===== src/rtl/ipb_pkt_sequencer.sv =====
// ipb_pkt_sequencer: sequences IPbus packets through a ring of NSLOT buffer
// pages in the user_clk domain. It tracks host H2C writes, hands one page at
// a time to the IPbus transactor, requests a C2H read of each reply, and frees
// the page once the reply has been read.
// Optional feature: define IPB_SEQ_TIMEOUT_EN to enable the transactor
// response timeout (abandons the page after TIMEOUT_CYCLES in WAIT_DONE).
module ipb_pkt_sequencer #(
   parameter int NSLOT          = 4,
   parameter int SLOT_W         = $clog2(NSLOT),
   parameter int TIMEOUT_CYCLES = 1000000
) (
   input  logic              user_clk,
   input  logic              user_rst,
   input  logic              h2c_dsc_done,
   output logic              h2c_ready,
   output logic [SLOT_W-1:0] h2c_slot,
   output logic              ipb_pkt_rdy,
   output logic [SLOT_W-1:0] ipb_slot,
   input  logic              ipb_pkt_done,
   output logic              c2h_req,
   output logic [SLOT_W-1:0] c2h_slot,
   input  logic              c2h_dsc_done,
   output logic [SLOT_W:0]   occupancy,
   output logic [15:0]       pkt_count,
   output logic              ovf_err,
   output logic              timeout_err,
   input  logic              err_clr
);

   typedef enum logic [1:0] {
      IDLE      = 2'd0,
      WAIT_DONE = 2'd1,
      WAIT_C2H  = 2'd2
   } state_t;

   localparam logic [SLOT_W:0]   FULL     = (SLOT_W+1)'(NSLOT);
   localparam logic [SLOT_W:0]   OCC_ONE  = (SLOT_W+1)'(1);
   localparam logic [SLOT_W-1:0] SLOT_ONE = SLOT_W'(1);

   state_t            state, state_nxt;
   logic [SLOT_W-1:0] wp, rp;
   logic [SLOT_W:0]   occ_nxt;
   logic              full, accept, free, pkt_inc;
   logic              rdy_nxt, c2h_nxt;

`ifdef IPB_SEQ_TIMEOUT_EN
   localparam logic [23:0] TMO_LAST = 24'(TIMEOUT_CYCLES - 1);
   logic [23:0] timer;
   logic        tmo_fire;
`endif

   // full uses the pre-edge occupancy, so a same-edge free never rescues an overflow
   assign full     = (occupancy == FULL);
   assign accept   = h2c_dsc_done && !full;
   assign h2c_slot = wp;
   assign ipb_slot = rp;
   assign c2h_slot = rp;

   // state register
   always_ff @(posedge user_clk or posedge user_rst) begin
      if (user_rst) state <= IDLE;
      else          state <= state_nxt;
   end

   // next-state, handshake levels and page-free decisions
   always_comb begin
      state_nxt = state;
      rdy_nxt   = ipb_pkt_rdy;
      c2h_nxt   = c2h_req;
      free      = 1'b0;
      pkt_inc   = 1'b0;
`ifdef IPB_SEQ_TIMEOUT_EN
      tmo_fire  = 1'b0;
`endif
      case (state)
         IDLE: begin
            if (occupancy != '0) begin
               state_nxt = WAIT_DONE;
               rdy_nxt   = 1'b1;
            end
         end
         WAIT_DONE: begin
            if (ipb_pkt_done) begin
               rdy_nxt   = 1'b0;
               c2h_nxt   = 1'b1;
               state_nxt = WAIT_C2H;
            end
`ifdef IPB_SEQ_TIMEOUT_EN
            else if (timer == TMO_LAST) begin
               rdy_nxt   = 1'b0;
               free      = 1'b1;
               tmo_fire  = 1'b1;
               state_nxt = IDLE;
            end
`endif
         end
         WAIT_C2H: begin
            if (c2h_dsc_done) begin
               c2h_nxt   = 1'b0;
               free      = 1'b1;
               pkt_inc   = 1'b1;
               state_nxt = IDLE;
            end
         end
         default: begin
            state_nxt = IDLE;
            rdy_nxt   = 1'b0;
            c2h_nxt   = 1'b0;
         end
      endcase
   end

   // occupancy update: a same-edge accept and free cancel out
   always_comb begin
      occ_nxt = occupancy;
      case ({accept, free})
         2'b10:   occ_nxt = occupancy + OCC_ONE;
         2'b01:   occ_nxt = occupancy - OCC_ONE;
         default: occ_nxt = occupancy;
      endcase
   end

   // pointers, counters, registered outputs and overflow flag
   always_ff @(posedge user_clk or posedge user_rst) begin
      if (user_rst) begin
         wp          <= '0;
         rp          <= '0;
         occupancy   <= '0;
         pkt_count   <= '0;
         h2c_ready   <= 1'b1;
         ovf_err     <= 1'b0;
         ipb_pkt_rdy <= 1'b0;
         c2h_req     <= 1'b0;
      end else begin
         if (accept)  wp <= wp + SLOT_ONE;
         if (free)    rp <= rp + SLOT_ONE;
         if (pkt_inc) pkt_count <= pkt_count + 16'd1;
         occupancy   <= occ_nxt;
         h2c_ready   <= (occ_nxt != FULL);
         ipb_pkt_rdy <= rdy_nxt;
         c2h_req     <= c2h_nxt;
         if (h2c_dsc_done && full) ovf_err <= 1'b1;
         else if (err_clr)         ovf_err <= 1'b0;
      end
   end

`ifdef IPB_SEQ_TIMEOUT_EN
   // response timer: zero outside WAIT_DONE, counts every cycle inside it
   always_ff @(posedge user_clk or posedge user_rst) begin
      if (user_rst)                timer <= '0;
      else if (state == WAIT_DONE) timer <= timer + 24'd1;
      else                         timer <= '0;
   end

   // sticky timeout flag; a new timeout on the clear edge wins
   always_ff @(posedge user_clk or posedge user_rst) begin
      if (user_rst)      timeout_err <= 1'b0;
      else if (tmo_fire) timeout_err <= 1'b1;
      else if (err_clr)  timeout_err <= 1'b0;
   end
`else
   assign timeout_err = 1'b0;
`endif

endmodule


===== config.mk =====
export PLATFORM = asap7
export DESIGN_NAME = ipb_pkt_sequencer
export DESIGN_NICKNAME = d
export VERILOG_FILES = /design/src/rtl/ipb_pkt_sequencer.sv
export SDC_FILE = /design/constraint.sdc
export NUM_CORES = 1
export LEC_CHECK = 0
export BUFFER_PORTS_ARGS = -buffer_cell BUFx2_ASAP7_75t_R
export CAP_MARGIN = 20
export CORE_MARGIN = 0.5
export CORE_UTILIZATION = 50
export CORNER = BC
export DETAILED_ROUTE_END_ITERATION = 7
export HOLD_SLACK_MARGIN = 15.0
export PLACE_DENSITY = 0.86
export SKIP_CTS_REPAIR_TIMING = 1
export SLEW_MARGIN = 15
export SYNTH_ARGS = -nofsm -noshare
export SYNTH_HDL_FRONTEND = slang
export SYNTH_SLANG_ARGS = --single-unit

===== constraint.sdc =====
# times in ps, capacitances in fF
create_clock -name user_clk -period 325 [get_ports user_clk]
set_input_delay 32.5 -clock user_clk [delete_from_list [all_inputs] [get_ports user_clk]]
set_output_delay 32.5 -clock user_clk [all_outputs]
set_load 2 [all_outputs]

==> impl_metrics.ini, run 1 <==
[status]
outcome = finished clean

[synthesis]
syn_area_per_cell_um2 = 0.151
synthCells = 143
synth.cell_area_um2 = 21.7
ys_top_cells_by_area = DFFASRHQNx1 51%, XNOR2x2 13%, INVx1 6.9%
synth_top_cell_area_share = 0.508
seq_area_frac_synth = 0.508
ys_ff_latch = 29
synthDistinctLibCells = 28
yosysWarningCount = 1
yosys.area.top_type = DFFASRHQNx1

[setup_path]
critPathRequiredTime_ps = 351
path_class = reg -> reg
r2r_slack_ps = 74
arrival_ps = 277
critPathSlowestCell = DFFASRHQNx1
slowest_delay_ps = 57
rr_worst_depth = 8
endpoint_kind = register
startpoint_type = register
crit_chain = NAND2x1 -> OR2x2 -> NOR2x1 -> FAx1 -> INVx1 -> OR3x1 -> AND4x1 -> OR4x1
cp_max_fo = 9

[final_layout]
final_layout_size_suffix_gt1_frac = 0.351
nNetsFinal = 217
num-fill-cells = 240
instances_no_fill = 259
area_delta_synth_final_pct = 26.7
antenna_cells = 0

[floorplan]
initial_core_util = 0.511
die_area_um2 = 57.5
rows = 24
boundaryPins = 36
die_y_um = 7.58
core_area_um2 = 42.3
die_x_um = 7.58

[clocking]
numCtsBuffers = 5
h-tree-depth = 2
tritoncts = built
cts.sinks = 29
root_buffer = BUFx2
cts_buffer_depth = 2
clkTransAtPathRegs_ps = 21
worstSkewPairLatency_ps = 37

[timing]
max_slew_margin = 0.802
tightestPinTransition_ps = 63.3
finClkSkew_ps = 3.19
setup_violations = 0
drv_slew = 0
post-route-period-util = 0.774
grt_setup_unrepaired = no
setup_tns_ps = 0
fin_crit_ps = 251
hold_viol_final = 0
holdWs_ps = 17.9
fmax_ghz = 3.98

[route]
wire_per_inst_um = 1.26
vias = 1364
drt_iter0_drc = 32
wl_m4_um = 36
antenna_left = 0
wl_m2_um = 120
drc = 0
routed_via_density = 5.27
dr.pass1.iters = 4
wl_um = 326
wl_m3_um = 153

[global_route]
grt_max_degree = 30
grt_pass1_vias = 1348
grt_usage = 0.0772
grt_pass1_wl_um = 550
gr-total-overflow = 0

[pwr]
p_clk_frac = 0.206
vdd_ir_drop_max_v = 0.00315
p_leak_uw = 0.0138
p_int_uw = 357
power.share.switching = 0.361
combinationalPowerShare = 0.422
cellPowerDensity_nw_per_um2 = 20400
power.switching_uw = 202
seq_power_share = 0.372

[placed_design]
dp_hpwl_um = 246
dp_cells = 248
gp_congestion = 0.478
io_buffer_count = 34

[flow_run]
maxCapViolCount = 0

[min_path]
holdCritPathClass = in -> reg
hold_depth = 3
-- cell families (layout without fill, tap and decap cells) --
kind of cell	after synthesis	in the layout	share of synthesized area
adder cells (fa/ha/maj)	1	1	0.00943
buffers and inverters	40	80	0.0956
AND/OR/NAND/NOR	40	40	0.179
XOR/XNOR	19	19	0.141
flip-flops	29	29	0.508
AO/OA/AOI/OAI	12	12	0.0626
other	2	30	0.00404
-- layer usage --
layer,part of all wire,GRT usage
M2,0.37,0.172
M3,0.47,0.143
M4,0.11,0.0305
M5,0.046,0.0366
M6,0,0
M7,0,0
-- power by group through the flow --
stage / Combinational (µW) / Clock [µW] / Sequential [µW]
CTS: 235 / 117 / 208
detailed placement: 234 / 0 / 212
global placement: 231 / 0 / 212
finish: 236 / 115 / 208
global route: 247 / 121 / 212
floorplan: 194 / 0 / 204
-- stage by stage --
step / worst slack (ps) / utilization / cell area (µm²) / total power, µW
after floorplan: 78.0 / - / 22.9 / 398
after global placement: 80.3 / 0.620 / 26.3 / 443
after detailed placement: 76.5 / 0.620 / 26.3 / 446
after CTS: 73.9 / 0.643 / 27.2 / 560
after global routing: 63.8 / 0.648 / 27.4 / 579
final: 73.6 / 0.648 / 27.4 / 559
-- placed cells by master (no fill, tap or decap) --
cell / netlist / layout
NAND2x1: 4 / 4
XNOR2x2: 18 / 18
NAND3x1: 2 / 2
AND3x1: 3 / 3
BUFx12: 0 / 1
OR5x1: 1 / 1
AO22x1: 1 / 1
XNOR2x1: 1 / 1
TIELOx1: 1 / 1
AND5x1: 1 / 1
FAx1: 1 / 1
AND4x1: 2 / 2
BUFx8: 0 / 2
OAI22x1: 1 / 1
OAI21x1: 5 / 5
NOR3x1: 1 / 1
BUFx2: 4 / 42
BUFx3: 0 / 1
NOR2x1: 3 / 3
OR3x2: 1 / 1
DFFASRHQNx1: 29 / 29
AO21x1: 2 / 2
OR4x1: 4 / 4
INVx1: 34 / 34
OR3x1: 11 / 11
OA21x2: 2 / 2
TIEHIx1: 1 / 29
AND2x2: 4 / 4
AO32x1: 1 / 1
OR2x2: 3 / 3
-- cells in the mapped netlist --
master,count
NAND2x1,4
OR2x2,3
NAND3x1,2
XNOR2x1,1
NOR3x1,1
OR5x1,1
TIELOx1,1
AO22x1,1
AND4x1,2
OR3x1,11
AND2x2,4
DFFASRHQNx1,29
FAx1,1
AND3x1,3
OAI21x1,5
OR3x2,1
INVx1,34
AO21x1,2
AO32x1,1
OAI22x1,1
NOR2x1,3
OR4x1,4
TIEHIx1,1
XNOR2x2,18
AND5x1,1
BUFx6f,2
BUFx2,4
OA21x2,2
-- state kept, by name, summed over array words and instances (netlist names) --
register	count
pkt_count	16
occupancy	3
c2h_slot	2
h2c_slot	2
state	2
c2h_req	1
h2c_ready	1
ipb_pkt_rdy	1
ovf_err	1
-- critical path, delay by kind of cell (launching register included) --
kind | cells | cell delay (ps)
fa+ha+maj | 1 | 49
buf+inv | 1 | 12
flops | 1 | 57
simple gates | 6 | 119
-- final cells by class --
cell class | instances | area [µm²] | share of cell area
clock buffers | 8 | 0.948 | 0.0346
inverters | 34 | 1.49 | 0.0542
multi-input cells | 72 | 8.50 | 0.310
flip-flops and latches | 29 | 11.0 | 0.401
well taps | 48 | 1.40 | 0.0510
tie cells | 30 | 1.31 | 0.0478
repair buffers | 38 | 2.78 | 0.102
-- path summary, 6_finish.rpt --
check	endpoint	startpoint
hold / removal	c2h_req	c2h_dsc_done
hold reg to reg	pkt_count[15]	pkt_count[15]
setup reg to reg	h2c_ready	state[0]
max in group asynchronous	h2c_ready	user_rst
min in group asynchronous	occupancy[0]	user_rst
setup / recovery	h2c_ready	state[0]
(Power assumes the default switching activity.)
==> run 2: changes to the inputs <==
Clock period 325 ps to 239 ps, I/O delays scaled along.
==> run 2 against run 1 <==
Net effect: clock skew shrank 0.73 ps; largest power group unchanged; count of clock-buffer cells in the layout fell by 1; fmax is 9.0% higher; critical endpoint unchanged; critical path depth grew 1; register-to-register slack lost 65 ps; core utilization up 1.6 points; sequential share of layout area is 0.96 points lower; design area rose by 2.4%; highest routed layer unchanged; global-route usage hardly changed; sequential cell count did not move; non-clock buffer count up 12; power is 33% higher; critical path type unchanged.
==> impl_metrics.ini, run 2 (synthesized netlist as in run 1, its figures left out) <==
[status]
outcome = finished clean

[setup_path]
r2r-start = occupancy[0]
r2r_slack_ps = 8
critPathRequiredTime_ps = 263
r2r_end = h2c_ready
rr_worst_depth = 9
path_class = reg -> reg
startpoint_type = register
cp_max_fo = 6
arrival_ps = 254
endpoint_kind = register

[route]
dr.pass1.iters = 3
vias = 1461
drc = 0
wl_um = 348
routed_via_density = 5.41
antenna_left = 0
drt_iter0_drc = 20
wire_per_inst_um = 1.29

[timing]
tightestPinTransition_ps = 53.9
fmax_ghz = 4.34
max_slew_margin = 0.832
setup_tns_ps = 0
fin_crit_ps = 231
grt_setup_unrepaired = no
holdWs_ps = 18.2
finClkSkew_ps = 2.45
hold_viol_final = 0
drv_slew = 0
setup_violations = 0
post-route-period-util = 0.965

[global_route]
grt_max_degree = 25
grt_pass1_vias = 1275
grt_pass1_wl_um = 546
gr-total-overflow = 0
grt_usage = 0.0772

[floorplan]
die_area_um2 = 57.5
rows = 24
core_area_um2 = 42.3
die_x_um = 7.58
boundaryPins = 36
die_y_um = 7.58
initial_core_util = 0.511

[min_path]
hp-start = h2c_dsc_done
holdCritPathClass = in -> reg
hold_depth = 4
hold-path-endpoint = occupancy[1]

[pwr]
combinationalPowerShare = 0.482
vdd_ir_drop_max_v = 0.00481
p_int_uw = 465
power.total_uw = 744
cellPowerDensity_nw_per_um2 = 26500
p_clk_frac = 0.147
p_leak_uw = 0.0143
power.share.switching = 0.375
power.switching_uw = 279
seq_power_share = 0.371

[final_layout]
final_layout_size_suffix_gt1_frac = 0.387
final_util = 0.664
top_regs = pkt_count: 16 flops, occupancy: 3 flops
instances_no_fill = 270
layout_common_cells = 50 x BUFx2, 34 x INVx1, 29 x DFFASRHQNx1, 29 x TIEHIx1, 18 x XNOR2x2
nNetsFinal = 229
area_delta_synth_final_pct = 29.8
antenna_cells = 0
final_common_cell = BUFx2
regMostFlops = pkt_count
largest_reg_flops = 16
num-fill-cells = 235

[flow_run]
maxCapViolCount = 0

[placed_design]
dp_cells = 252
dp_hpwl_um = 266
gp_congestion = 0.484
io_buffer_count = 34

[clocking]
cts.sinks = 29
clkTransAtPathRegs_ps = 18
worstSkewPairLatency_ps = 36
numCtsBuffers = 5
h-tree-depth = 2
cts_buffer_depth = 2
tritoncts = built
root_buffer = BUFx2
-- run 2: worst max-delay path by stage --
stage               slack (ps)   endpoint         start
floorplan                    2  h2c_ready      state[0]
CTS                          4  h2c_ready  occupancy[0]
global placement            14  h2c_ready  occupancy[0]
finish                       8  h2c_ready  occupancy[0]
global route                 4  h2c_ready  occupancy[0]
detailed placement           6  h2c_ready  occupancy[0]
-- run 2: layer usage --
metal | track usage | routed length [µm]
M7 | 0 | 0
M3 | 0.151 | 183
M2 | 0.166 | 120
M6 | 0 | 0
M5 | 0.0366 | 13
M4 | 0.0261 | 30
-- run 2: per-stage QoR --
stage,area (µm²),setup slack (ps)
floorplan,22.9,1.74
global placement,26.7,14.3
detailed placement,26.7,5.91
CTS,27.3,4.44
global route,28.1,4.41
finish,28.1,8.45
-- run 2: critical path: stages, from the launching register on --
cell and delay (ps):
DFFASRHQNx1 52, NAND2x1 19, OA21x2 28, NOR2x2 11
FAx1 33, BUFx3 19, INVx1 6, OR3x1 11
AND4x1 24, OR4x1 13
-- run 2: final cells by class --
class / instances / area [µm²] / share of cell area
tie cells: 30 / 1.31 / 0.0467
flip-flops and latches: 29 / 11.0 / 0.391
repair buffers: 50 / 3.73 / 0.133
well taps: 48 / 1.40 / 0.0498
inverters: 34 / 1.49 / 0.0529
multi-input cells: 72 / 8.56 / 0.305
clock buffers: 7 / 0.612 / 0.0218
-- run 2: power groups by stage --
| stage | clock [µW] | combinational, µW | sequential, µW |
|---|---|---|---|
| finish | 110 | 359 | 276 |
| global route | 117 | 373 | 280 |
| global placement | 0 | 334 | 280 |
| CTS | 112 | 339 | 276 |
| floorplan | 0 | 266 | 277 |
| detailed placement | 0 | 339 | 281 |
==> run 3: changes to the inputs <==
Settings changed: BUFFER_PORTS_ARGS -buffer_cell BUFx2_ASAP7_75t_R to -buffer_cell BUFx4_ASAP7_75t_R.
==> run 3 against run 2 <==
Net effect: critical path depth is the same; sequential cell count stayed put; sequential power about the same; clock power hardly changed; sequential share of layout area decreased by 0.95 points; first-iteration DRC count is 20% lower; cell count down 1.5%; fmax grew 0.95%; worst setup slack better by 2.2 ps; count of clock-buffer cells in the layout unchanged; non-clock buffer count decreased by 4; combinational power grew 8.4%; critical path type unchanged; critical endpoint unchanged.
==> impl_metrics.ini, run 3 (synthesized netlist as in run 1, its figures left out) <==
[floorplan]
die_x_um = 7.58
initial_core_util = 0.511
boundaryPins = 36
rows = 24
die_area_um2 = 57.5
core_area_um2 = 42.3
die_y_um = 7.58

[final_layout]
top_regs = pkt_count: 16 flops, occupancy: 3 flops
layout_common_cells = 34 x INVx1, 34 x BUFx4, 29 x DFFASRHQNx1, 29 x TIEHIx1, 18 x XNOR2x2
instances_no_fill = 266
largest_reg_flops = 16
num-fill-cells = 222
nNetsFinal = 225
final_layout_size_suffix_gt1_frac = 0.376
area_delta_synth_final_pct = 33.0
regMostFlops = pkt_count
antenna_cells = 0

[setup_path]
worstSetupPathDepth = 9
critPathBufInv = 2
path_class = reg -> reg
crit_chain = NAND2x1 -> OA21x2 -> NOR2x2 -> FAx1 -> BUFx3 -> INVx1 -> OR3x1 -> AND4x1 -> OR4x1
slowest_delay_ps = 53
startpoint_type = register
crit_family = simple AND/OR/NAND/NOR gates
arrival_ps = 253
r2r_slack_ps = 11
r2r-start = occupancy[0]
critPathSlowestCell = DFFASRHQNx1
rr_worst_depth = 9
critPathLaunch = occupancy[0]
r2r_end = h2c_ready
critPathRequiredTime_ps = 264
endpoint_kind = register
cp_max_fo = 6
setup.worst_path.end = h2c_ready

[clocking]
numCtsBuffers = 5
clkTransAtPathRegs_ps = 19
tritoncts = built
cts.sinks = 29
worstSkewPairLatency_ps = 36
root_buffer = BUFx2
cts_buffer_depth = 2
h-tree-depth = 2

[placed_design]
gp_congestion = 0.479
dp_hpwl_um = 256
place_ws_ps = 7.33
dp_cells = 252
io_buffer_count = 34

[pwr]
p_leak_uw = 0.0156
cellPowerDensity_nw_per_um2 = 26900
vdd_ir_drop_max_v = 0.00429

[timing]
grt_setup_unrepaired = no
hold_viol_final = 0
finClkSkew_ps = 2.84
tightestPinTransition_ps = 105
max_slew_margin = 0.673
drv_slew = 0
setup_tns_ps = 0
fmax_ghz = 4.38
setup_violations = 0
post-route-period-util = 0.956
finalWorstSetupSlack_ps = 10.6
fin_crit_ps = 228

[min_path]
holdCritPathClass = in -> reg

[route]
wire_per_inst_um = 1.20
antenna_left = 0
dr.pass1.iters = 2
wl_um = 320
routed_via_density = 5.39
drt_iter0_drc = 16
vias = 1434
drc = 0

[global_route]
grt_pass1_vias = 1323
grt_max_degree = 18
gr-total-overflow = 0
grt_usage = 0.0775
grt_pass1_wl_um = 550

[flow_run]
maxCapViolCount = 0

[status]
outcome = finished clean
==> run 3: cell count changes in the layout (fill, tap and decap cells not counted) <==
cell   change
BUFx4     +34
BUFx2     -38
==> run 3: worst min path at each step <==
stage	from	end	slack (ps)	depth (start not counted)
2_1_floorplan	ipb_pkt_done	state[1]	28	2
3_3_place_gp	pkt_count[15]	pkt_count[15]	41	2
3_5_place_dp	pkt_count[15]	pkt_count[15]	43	2
4_1_cts	err_clr	ovf_err	5	3
5_1_grt	ipb_pkt_done	ipb_pkt_rdy	19	4
6_report	h2c_dsc_done	occupancy[1]	21	4
==> run 3: tightest hold or removal path, stage by stage <==
cell	delay [ps]
BUFx4	17
OAI21x1	9
NAND3x1	7
AND4x1	12
==> run 3: area by class of cell <==
type / instances / area, µm² / area share
tap: 48 / 1.40 / 0.0486
multi-input combinational: 72 / 8.56 / 0.297
timing repair buffer: 46 / 4.43 / 0.154
sequential: 29 / 11.0 / 0.382
tie: 30 / 1.31 / 0.0456
inverter: 34 / 1.49 / 0.0516
clock buffer: 7 / 0.612 / 0.0213
==> run 3: metal layers <==
metal | GRT usage | part of all wire | up-vias | wire, µm
M1 | - | - | 553 | -
M2 | 0.168 | 0.36 | 785 | 116
M3 | 0.144 | 0.50 | 77 | 159
M4 | 0.0363 | 0.094 | 19 | 30
M5 | 0.0351 | 0.044 | 0 | 14
M6 | 0 | 0 | 0 | 0
M7 | 0 | 0 | - | 0
==> run 3: per-stage QoR <==
step                      total power [µW]  utilization  hold slack, ps  cell area [µm²]
after floorplan                        543            -            27.9             22.9
after global placement                 649        0.653            41.5             27.7
after detailed placement               654        0.653            42.7             27.7
after CTS                              762        0.668            5.30             28.3
after global routing                   801        0.680            19.4             28.8
final                                  776        0.680            20.9             28.8
==> run 3: report_power, final <==
group	internal [µW]	switching, µW	total, µW
clock network	52.1	58.1	110
logic	215	174	389
registers	232	44.4	277
total	499	277	776
